$ cat config.mk
export PLATFORM = ihp-sg13g2
export DESIGN_NAME = parity_rr_fifo_flat
export DESIGN_NICKNAME = d
export VERILOG_FILES = /design/src/rtl/parity_rr_fifo.sv /design/src/rtl/parity_rr_fifo_if.sv /design/src/flat_wrapper.sv
export SDC_FILE = /design/constraint.sdc
export NUM_CORES = 1
export LEC_CHECK = 0
export BUFFER_PORTS_ARGS = -buffer_cell sg13g2_buf_2
export CAP_MARGIN = 20
export CELL_PAD_IN_SITES_DETAIL_PLACEMENT = 2
export CELL_PAD_IN_SITES_GLOBAL_PLACEMENT = 2
export CORE_MARGIN = 30
export CORE_UTILIZATION = 25
export DETAILED_ROUTE_END_ITERATION = 10
export PLACE_DENSITY_LB_ADDON = 0.1
export SLEW_MARGIN = 30
export SYNTH_ARGS = -nofsm -noshare
export SYNTH_HDL_FRONTEND = slang
export SYNTH_SLANG_ARGS = --single-unit
export TNS_END_PERCENT = 5
$ cat constraint.sdc
create_clock -name clk -period 2.7 [get_ports clk]
set_input_delay 0 -clock clk [delete_from_list [all_inputs] [get_ports clk]]
set_output_delay 0 -clock clk [all_outputs]
set_load 0.01 [all_outputs]
$ cat src/rtl/parity_rr_fifo.sv
// parity_rr_fifo: per-channel parity FIFOs drained round-robin onto one valid/grant port
package types_pkg;
    typedef enum logic {EVEN, ODD} parity_mode_e;
    typedef enum logic {MSB, LSB} parity_pos_e;
endpackage

module parity_rr_fifo
    import types_pkg::*;
#(
    parameter int           DATA_WIDTH        = 8,
    parameter int           DEPTH             = 4,
    parameter int           NUM_CH            = 2,
    parameter parity_mode_e PARITY_MODE       = EVEN,
    parameter parity_pos_e  PARITY_BIT_CHOICE = MSB
) (
    input logic            clk,
    input logic            reset_n,
    parity_rr_fifo_if.slave bus
);
    localparam int AW = $clog2(DEPTH);
    localparam int LW = AW + 1;
    localparam int CW = NUM_CH > 1 ? $clog2(NUM_CH) : 1;
    localparam int W  = DATA_WIDTH + 1;

    logic [W-1:0]      head [NUM_CH];
    logic [NUM_CH-1:0] ne;
    logic [CW-1:0]     rr, pick, k, sel, held_ch;
    logic              held, pop;

    // Words are stored already encoded, so the read side is a plain mux.
    function automatic logic [W-1:0] encode(input logic [DATA_WIDTH-1:0] d);
        logic p;
        p = (^d) ^ (PARITY_MODE == ODD);
        return PARITY_BIT_CHOICE == MSB ? {p, d} : {d, p};
    endfunction

    for (genvar c = 0; c < NUM_CH; c++) begin : g_ch
        logic [W-1:0]  mem [DEPTH];
        logic [LW-1:0] wr, rd, lvl;
        logic          push, pop_c;
        assign lvl                       = wr - rd;
        assign ne[c]                     = wr != rd;
        assign head[c]                   = mem[rd[AW-1:0]];
        assign bus.push_grant_o[c]       = lvl != LW'(DEPTH);
        assign bus.level_o[c*LW +: LW]   = lvl;
        assign push                      = bus.push_valid_i[c] & bus.push_grant_o[c];
        assign pop_c                     = pop & (sel == CW'(c));
        // Pointer pair with wrap bit; push and pop may both advance in one cycle.
        always_ff @(posedge clk or negedge reset_n) begin
            if (!reset_n) begin
                wr <= '0;
                rd <= '0;
            end else begin
                wr <= wr + LW'(push);
                rd <= rd + LW'(pop_c);
            end
        end
        // Storage is never reset; stale contents are unreachable once pointers clear.
        always_ff @(posedge clk) begin
            if (push) mem[wr[AW-1:0]] <= encode(bus.push_data_i[c*DATA_WIDTH +: DATA_WIDTH]);
        end
    end

    // Scan from highest offset down so the first non-empty channel at or after rr wins.
    always_comb begin
        pick = '0;
        k    = '0;
        for (int i = NUM_CH - 1; i >= 0; i--) begin
            k    = CW'((int'(rr) + i) % NUM_CH);
            pick = ne[k] ? k : pick;
        end
    end

    assign sel         = held ? held_ch : pick;
    assign pop         = bus.valid_o & bus.grant_i;
    assign bus.valid_o = ne[sel];
    assign bus.data_o  = bus.valid_o ? head[sel] : '0;
    assign bus.ch_o    = sel;

    // Freeze the selection while a word is offered but not taken; advance rr past each popped channel.
    always_ff @(posedge clk or negedge reset_n) begin
        if (!reset_n) begin
            rr      <= '0;
            held    <= 1'b0;
            held_ch <= '0;
        end else begin
            held    <= bus.valid_o & ~bus.grant_i;
            held_ch <= sel;
            if (pop) rr <= (sel == CW'(NUM_CH - 1)) ? '0 : sel + CW'(1);
        end
    end
endmodule

$ cat src/rtl/parity_rr_fifo_if.sv
// parity_rr_fifo_if: push channels, arbitrated output port and occupancy of the parity round-robin FIFO
interface parity_rr_fifo_if #(
    parameter int DATA_WIDTH = 8,
    parameter int DEPTH      = 4,
    parameter int NUM_CH     = 2
);
    localparam int CW = NUM_CH > 1 ? $clog2(NUM_CH) : 1;
    localparam int LW = $clog2(DEPTH) + 1;
    logic [NUM_CH-1:0]            push_valid_i;
    logic [NUM_CH*DATA_WIDTH-1:0] push_data_i;
    logic [NUM_CH-1:0]            push_grant_o;
    logic                         valid_o;
    logic [DATA_WIDTH:0]          data_o;
    logic [CW-1:0]                ch_o;
    logic                         grant_i;
    logic [NUM_CH*LW-1:0]         level_o;
    modport master (
        output push_valid_i, push_data_i, grant_i,
        input  push_grant_o, valid_o, data_o, ch_o, level_o
    );
    modport slave (
        input  push_valid_i, push_data_i, grant_i,
        output push_grant_o, valid_o, data_o, ch_o, level_o
    );
endinterface

$ cat src/flat_wrapper.sv
// flat-port wrapper written by rule: the top's interface ports become plain ports
module parity_rr_fifo_flat import types_pkg::*;
#(
    parameter int           DATA_WIDTH        = 8,
    parameter int           DEPTH             = 4,
    parameter int           NUM_CH            = 2,
    parameter parity_mode_e PARITY_MODE       = EVEN,
    parameter parity_pos_e  PARITY_BIT_CHOICE = MSB
)
  (clk, reset_n, bus_push_valid_i, bus_push_data_i, bus_grant_i, bus_push_grant_o, bus_valid_o, bus_data_o, bus_ch_o, bus_level_o);
  parity_rr_fifo_if #(.DATA_WIDTH(DATA_WIDTH), .DEPTH(DEPTH), .NUM_CH(NUM_CH)) bus_i ();
  input logic clk;
  input logic reset_n;
  input wire logic [$bits(bus_i.push_valid_i)-1:0] bus_push_valid_i;
  input wire logic [$bits(bus_i.push_data_i)-1:0] bus_push_data_i;
  input wire logic [$bits(bus_i.grant_i)-1:0] bus_grant_i;
  output wire logic [$bits(bus_i.push_grant_o)-1:0] bus_push_grant_o;
  output wire logic [$bits(bus_i.valid_o)-1:0] bus_valid_o;
  output wire logic [$bits(bus_i.data_o)-1:0] bus_data_o;
  output wire logic [$bits(bus_i.ch_o)-1:0] bus_ch_o;
  output wire logic [$bits(bus_i.level_o)-1:0] bus_level_o;
  assign bus_i.push_valid_i = bus_push_valid_i;
  assign bus_i.push_data_i = bus_push_data_i;
  assign bus_i.grant_i = bus_grant_i;
  assign bus_push_grant_o = bus_i.push_grant_o;
  assign bus_valid_o = bus_i.valid_o;
  assign bus_data_o = bus_i.data_o;
  assign bus_ch_o = bus_i.ch_o;
  assign bus_level_o = bus_i.level_o;
  parity_rr_fifo #(.DATA_WIDTH(DATA_WIDTH), .DEPTH(DEPTH), .NUM_CH(NUM_CH), .PARITY_MODE(PARITY_MODE), .PARITY_BIT_CHOICE(PARITY_BIT_CHOICE)) u_core (.clk(clk), .reset_n(reset_n), .bus(bus_i));
endmodule
==> impl_metrics.yaml, run 1 <==
timing:
  setup_violations: 0
  drv_fanout: 1
  fin_skew_ps: 3.98
  slew_headroom_pct: 76.2
  min_period_over_period_pct: 78.7
  drv_slew: 0
  min_period_ps: 2120
  tightest_slew_ps: 597
  hold_viol: 0
  worst_slack_ps: 576
  setup_tns_ps: 0
  max_freq_ghz: 0.471
  rsz0062_at_grt: "false"
logic_synthesis:
  yosys-mux-area-fraction_pct: 25.2
  synth_area_um2: 7990
  synth_xor_area_share_pct: 6.90
  seq_area_frac_synth_pct: 53.3
  avgSynthCellArea_um2: 25.0
  synth_comb_area_leader: "multiplexers"
  yosysWarnings: 1
  synth_cell_types: 29
  synth_simple_gate_area_share_pct: 6.31
  netlist_instances: 320
  synth_compound_area_share_pct: 2.70
  synth-seq-cells: 87
grt:
  grt_usage_pct: 3.91
  grt_max_degree: 17
  antenna_found_initial: 0
  grt_pass1_vias: 3217
  grt_overflow: 0
  grt_pass1_wl_mm: 24.4
floorplanning:
  ioPinCount: 40
  initial_utilization_pct: 25.2
  dieArea_um2: 57000
  core_area_um2: 31700
  nWellTaps: 0
  fp.dieH_um: 239
  rows: 47
  die_w_um: 239
worst_setup_path:
  cp_max_fo: 8
  cp.required_ps: 2700
  crit_arrival_ps: 2120
  critPathKind: "flip-flop to primary output"
  cp_cell_sequence: "xnor2_1, nand3_1, a221oi_1, buf_1, nand2b_1, a21oi_2, buf_2"
  cp_top_family: "compound AO/OA/AOI/OAI gates"
  worst_path_largest_cell_delay_ps: 470
  path_buf_inv: 2
  end_kind: "primary output"
  slowest_stage: "a221oi_1"
  worstSetupStartpointType: "flip-flop"
power_and_ir_drop:
  p_leak_nw: 1430
  ir_drop_uv: 10100
  p_per_area_nw_per_um2: 684
place:
  dp.cells: 424
  routabilityCongestion: 0.491
  dp_hpwl_mm: 11.8
  post-place-ws_ps: 813
  io_buffer_count: 39
clock_tree:
  htreeDepth: 4
  clock_path_buffers: 2
  root_buffer: "buf_8"
  clk_pin_slew_ps: 30
  clk-insertion-delay-late_ps: 300
  cts.sinks: 87
  cts_tree: "built"
  cts_made_buffers: 17
detailed_routing:
  drtIter0Drc: 78
  first_pass_iters: 4
  vias_per_cell: 5.65
  ant_nets: 0
  vias: 2654
  routed_wl_mm: 15.8
  post_drt_wl_per_cell_um: 33.6
  drc: 0
status:
  violations: "max-fanout violations"
  outcome: "complete, but fails checks"
final_layout:
  nets: 484
  final_core_util_pct: 30.7
  instances_no_fill: 470
  final.fill_count: 2119
  area_growth_pct: 21.7
  drive_gt1_share_pct: 16.2
  n_antenna_cell: 0
flow_run:
  drv_cap: 0
min_path:
  hp-class: "input pin to flip-flop"
-- where the power goes --
group	internal, W	switching (W)
Clock	0.000897	0.000425
Sequential	0.00266	0.000257
Combinational	0.00131	0.00111
-- logic make-up (layout without fill, tap and decap cells) --
group	count (synthesis)	count (layout)
flops	87	87
xor+xnor	38	38
mux	91	91
compound gates	17	17
other cells	1	72
buf+inv	33	112
simple gates	53	53
-- Yosys cell counts, drive strengths merged --
master	number	area, µm²
tiehi	1	7.26
and3	1	12.7
xnor2	29	421
a21oi	10	140
xor2	9	131
nand3b	2	25.4
nand2b	11	99.8
nand2	16	152
a221oi	2	29.0
or3	1	12.7
mux2	73	1320
mux4	18	686
nor3	2	18.1
buf	26	403
inv	7	38.1
or2	3	27.2
o21ai	4	36.3
a22oi	1	10.8
dfrbpq	87	4260
nor4	1	10.9
nor2	6	43.5
nand3	4	36.3
nand4	6	65.3
-- final cells by class --
type	instances	area, µm²	area share (%)
repair buffers	79	827	8.50
inverters	7	38.1	0.392
tie cells	72	523	5.37
flip-flops and latches	87	4260	43.8
clock buffers	17	749	7.70
multi-input cells	199	3280	33.7
clock inverters	9	49.0	0.503
-- worst paths after layout --
check,startpoint,slack [ps],cells past startpoint,endpoint
setup / recovery,u_core.g_ch[0].rd[0],580,7,bus_data_o[4]
hold / removal,bus_grant_i,230,3,u_core.held
setup reg to reg,u_core.g_ch[0].rd[0],1020,6,u_core.g_ch[0].mem[1][5]
hold reg to reg,u_core.g_ch[1].rd[2],290,1,u_core.g_ch[1].rd[2]
max in group asynchronous,reset_n,2030,3,u_core.g_ch[1].rd[2]
min in group asynchronous,reset_n,330,2,u_core.g_ch[1].wr[0]
-- through the flow --
stage          power [W]  instance area [µm²]  hold WS, ps
2_1_floorplan    0.00478                 8510         55.9
3_3_place_gp     0.00542                 8610          170
3_5_place_dp     0.00544                 8610          169
4_1_cts          0.00682                 9730          212
5_1_grt          0.00712                 9730          217
6_report         0.00666                 9730          231
-- repair_timing --
item / CTS / global route
setup buffers: 0 / 0
gates resized for setup: 0 / 0
hold endpoints to repair: 81 / 0
hold buffers: 20 / 0
-- sequential cells by signal (all words and copies together), names as in the netlist --
signal / count
u_core.g_ch.mem: 72
u_core.g_ch.rd: 6
u_core.g_ch.wr: 6
u_core.held: 1
u_core.held_ch: 1
u_core.rr: 1
-- cells in the final DEF (no fill, tap or decap) --
master / count
buf_8: 1
buf_2: 40
nand2b_1: 11
inv_1: 16
a21oi_2: 9
mux4_1: 18
nand3b_1: 2
buf_16: 16
nor2_1: 6
o21ai_1: 4
nand3_1: 4
nor4_1: 1
and3_1: 1
nand2_1: 6
xor2_1: 9
or2_1: 3
dlygate4sd3_1: 20
a22oi_1: 1
buf_1: 19
tiehi: 72
nand2_2: 10
or3_1: 1
nor3_1: 2
xnor2_1: 29
a221oi_1: 2
mux2_1: 73
nand4_1: 6
dfrbpq_1: 87
a21oi_1: 1
-- metal layers --
| layer | up-vias | share of wire [%] | track usage (%) | wire (µm) |
|---|---|---|---|---|
| Metal4 | 0 | 0.13 | 0 | 21 |
| Metal1 | 1437 | - | - | - |
| Metal3 | 8 | 45 | 6.41 | 7130 |
| Metal5 | - | 0 | 0 | 0 |
| Metal2 | 1209 | 55 | 9.55 | 8650 |
-- worst min-delay path: stages --
cell and delay [ps]:
dlygate4sd3_1 340, buf_2 100, nor2_1 40
Note: power is estimated with default switching activity, not from simulation.
==> run 2: changes to the inputs <==
clock period = 2.13 ns   (was 2.7 ns; I/O delays follow)
==> impl_metrics.yaml, run 2 (synthesized netlist as in run 1, its figures left out) <==
place:
  routabilityCongestion: 0.493
  dp_hpwl_mm: 11.8
  io_buffer_count: 39
  dp.cells: 428
worst_setup_path:
  path_buf_inv: 2
  critPathKind: "flip-flop to primary output"
  rrSetupSlack_ps: 520
  path_common_cell: "buf_2"
  cp_max_fo: 8
  rr_worst_depth: 5
  end_kind: "primary output"
  worstSetupStartpointType: "flip-flop"
  slowest_stage: "or3_1"
  rr_startpoint: "u_core.g_ch[1].wr[0]"
  cp_cell_sequence: "xor2_1, or3_1, mux2_1, o21ai_1, buf_2, a21oi_2, buf_2"
  cp.required_ps: 2130
  worst_path_largest_cell_delay_ps: 260
  reg2reg_to: "u_core.g_ch[1].mem[2][5]"
  crit_arrival_ps: 1770
  cp_top_family: "buffers and inverters"
floorplanning:
  nWellTaps: 0
  fp.dieH_um: 239
  rows: 47
  initial_utilization_pct: 25.2
  dieArea_um2: 57000
  ioPinCount: 40
  die_w_um: 239
  core_area_um2: 31700
final_layout:
  final_cell_mix: "87 x dfrbpq_1, 73 x mux2_1, 72 x tiehi, 42 x buf_2, 29 x xnor2_1"
  final_common_cell: "dfrbpq_1"
  area_growth_pct: 22.4
  drive_gt1_share_pct: 16.6
  n_antenna_cell: 0
  largest_register_ffs: 72
  nets: 490
  instances_no_fill: 476
detailed_routing:
  metal3_length_mm: 7.44
  wl_metal4_um: 9
  metal2_length_mm: 8.16
  ant_nets: 0
  routed_wl_mm: 15.6
  drtIter0Drc: 97
  post_drt_wl_per_cell_um: 32.8
  vias_per_cell: 5.64
  first_pass_iters: 4
  drc: 0
  vias: 2683
min_path:
  hp-class: "input pin to flip-flop"
  hp-start: "bus_grant_i"
  hold_end: "u_core.held"
  whs_path_depth: 3
timing:
  setup_tns_ps: 0
  max_freq_ghz: 0.564
  min_period_over_period_pct: 83.3
  setup_violations: 0
  hold_viol: 0
  tightest_slew_ps: 489
  drv_slew: 0
  fin_skew_ps: 5.85
  drv_fanout: 1
  min_period_ps: 1770
  rsz0062_at_grt: "false"
  slew_headroom_pct: 80.5
clock_tree:
  cts_tree: "built"
  clock_path_buffers: 2
  clk_pin_slew_ps: 30
  htreeDepth: 4
  cts.sinks: 87
  cts_made_buffers: 17
  clk-insertion-delay-late_ps: 300
  root_buffer: "buf_8"
grt:
  grt_overflow: 0
  grt_pass1_wl_mm: 23.8
  grt_max_degree: 17
  grt_pass1_vias: 3197
  grt_usage_pct: 3.82
  antenna_found_initial: 0
flow_run:
  drv_cap: 0
status:
  outcome: "complete, but fails checks"
  violations: "max-fanout violations"
[run 2: cell type report]
type,count,area (µm²)
flip-flops and latches,87,4260
multi-input cells,199,3280
repair buffers,85,882
clock buffers,17,749
clock inverters,9,49.0
tie cells,72,523
fillers,2137,21900
inverters,7,38.1
[run 2: per-layer routing]
metal   share of wire [%]  track usage [%]
Metal2                 52             8.96
Metal3                 48             6.54
Metal4              0.058                0
Metal5                  0                0
[run 2: worst max path at each step]
| stage | start | endpoint | cells past startpoint |
|---|---|---|---|
| finish | u_core.g_ch[1].wr[0] | bus_data_o[6] | 7 |
| global route | u_core.g_ch[0].rd[2] | bus_data_o[1] | 9 |
| CTS | u_core.g_ch[0].rd[2] | bus_data_o[1] | 8 |
| detailed placement | u_core.g_ch[1].wr[0] | u_core.g_ch[1].mem[2][5] | 5 |
| global placement | u_core.g_ch[1].rd[2] | u_core.g_ch[1].mem[1][8] | 6 |
| floorplan | u_core.g_ch[1].rd[0] | u_core.g_ch[1].mem[0][8] | 8 |
[run 2: what timing repair did]
action,in CTS,in global routing
setup buffers,0,2
gates resized for setup,0,0
hold buffers,20,0
endpoints found under the hold margin,82,0
endpoints found under the setup margin,0,6
[run 2: per-stage QoR]
step                area, µm²  setup slack, ps  util [%]  hold slack [ps]
global placement         8640              558      27.2              165
detailed placement       8640              505      27.2              160
floorplan                8510              905         -             55.9
CTS                      9760              199      30.8              203
finish                   9790              356      30.8              221
global route             9790             83.1      30.8              206
[run 2: worst reg2reg max path, stage delays in order (launching register included)]
cell and delay [ps]:
dfrbpq_1 240, xor2_1 220, nand3b_1 190, nand4_1 460, buf_2 240, mux2_1 150
Power of run 2 is left out: the tool's default activity adds up to more than one toggle a clock period on the data nets, which glitch-free logic cannot reach.
==> run 3: changes to the inputs <==
clock period = 1.7 ns   (was 2.13 ns; I/O delays follow)
==> impl_metrics.yaml, run 3 (synthesized netlist as in run 1, its figures left out) <==
status:
  outcome: "complete, but fails checks"
  violations: "max-fanout violations"
final_layout:
  final_cell_mix: "86 x dfrbpq_1, 73 x mux2_1, 72 x tiehi, 44 x buf_2, 29 x xnor2_1"
  largest_register_ffs: 72
  nets: 499
  drive_gt1_share_pct: 18.4
  final_common_cell: "dfrbpq_1"
  n_antenna_cell: 0
  area_growth_pct: 23.9
timing:
  min_period_ps: 1560
  min_period_over_period_pct: 91.9
  fin_skew_ps: 2.42
  tightest_slew_ps: 330
  setup_tns_ps: 0
  slew_headroom_pct: 86.8
  setup_violations: 0
  drv_fanout: 1
  hold_viol: 0
  drv_slew: 0
  rsz0062_at_grt: "true"
  max_freq_ghz: 0.640
grt:
  grt_pass1_wl_mm: 24.4
  grt_pass1_vias: 3190
  grt_overflow: 0
  grt_max_degree: 17
  antenna_found_initial: 0
  grt_usage_pct: 3.91
flow_run:
  drv_cap: 0
clock_tree:
  clk-insertion-delay-late_ps: 300
  clk_pin_slew_ps: 30
  clock_path_buffers: 2
  htreeDepth: 4
  cts_tree: "built"
  cts.sinks: 87
  cts_made_buffers: 17
  root_buffer: "buf_8"
worst_setup_path:
  end_kind: "primary output"
  crit_cells: 7
  worstSetupStartpoint: "u_core.g_ch[1].wr[0]"
  slowest_stage: "dfrbpq_1"
  cp_max_fo: 7
  cp_cell_sequence: "xor2_1, or3_2, mux2_1, o21ai_1, buf_4, a21oi_2, buf_2"
  cp.required_ps: 1700
  cp_top_family: "buffers and inverters"
  worstSetupStartpointType: "flip-flop"
  rr_startpoint: "u_core.g_ch[0].wr[2]"
  rr_worst_depth: 7
  critPathKind: "flip-flop to primary output"
  worst_path_largest_cell_delay_ps: 250
  path_buf_inv: 2
  crit_arrival_ps: 1560
detailed_routing:
  drtIter0Drc: 85
  first_pass_iters: 4
  routed_wl_mm: 16.0
  vias: 2654
  ant_nets: 0
  vias_per_cell: 5.47
  drc: 0
  post_drt_wl_per_cell_um: 33.0
floorplanning:
  initial_utilization_pct: 25.2
  fp.dieH_um: 239
  nWellTaps: 0
  die_w_um: 239
  rows: 47
  core_area_um2: 31700
  ioPinCount: 40
  dieArea_um2: 57000
min_path:
  hp-start: "bus_grant_i"
  whs_path_depth: 3
  hp-class: "input pin to flip-flop"
place:
  routabilityCongestion: 0.491
  io_buffer_count: 39
  dp_hpwl_mm: 12.2
[run 3: tightest hold or removal path, cell delays in order]
cell and delay (ps):
dlygate4sd3_1 340, buf_2 100, nor2_1 40
[run 3: stage by stage]
step	instance area, µm²	hold slack [ps]	cells	setup WS [ps]	utilization [%]
after floorplan	8510	55.9	391	475	-
after global placement	8680	162	431	147	27.4
after detailed placement	8680	166	431	160	27.4
after CTS	9850	197	480	3.36	31.1
after global routing	9900	202	485	-6.15	31.2
final	9900	219	485	137	31.2
[run 3: worst paths after layout]
| kind | endpoint | slack [ps] |
|---|---|---|
| worst max register to register | u_core.g_ch[0].mem[0][7] | 190 |
| max in group asynchronous | u_core.g_ch[0].rd[0] | 1050 |
| worst min-delay path | u_core.held | 220 |
| worst max-delay path | bus_data_o[2] | 140 |
| min in group asynchronous | u_core.g_ch[1].wr[1] | 330 |
| worst min register to register | u_core.g_ch[0].wr[2] | 290 |
[run 3: cell type report]
| type | instances | area [µm²] |
|---|---|---|
| fill | 2118 | 21800 |
| sequential | 87 | 4260 |
| multi-input combinational | 199 | 3290 |
| timing repair buffer | 94 | 987 |
| clock buffer | 17 | 749 |
| tie | 72 | 523 |
| clock inverter | 9 | 49.0 |
| inverter | 7 | 38.1 |
[run 3: repair_timing]
action	CTS	global route
resized for setup	4	5
endpoints found under the hold margin	81	0
setup buffers	3	5
pin swaps	2	3
setup endpoints to repair	10	10
hold buffers	20	0
[run 3: metal layers]
layer | GRT usage (%) | routed length (µm) | vias up
Metal1 | - | - | 1472
Metal2 | 9.15 | 8480 | 1180
Metal3 | 6.74 | 7500 | 2
Metal4 | 0 | 11 | 0
Metal5 | 0 | 0 | -
Power of run 3 is left out for the same reason.
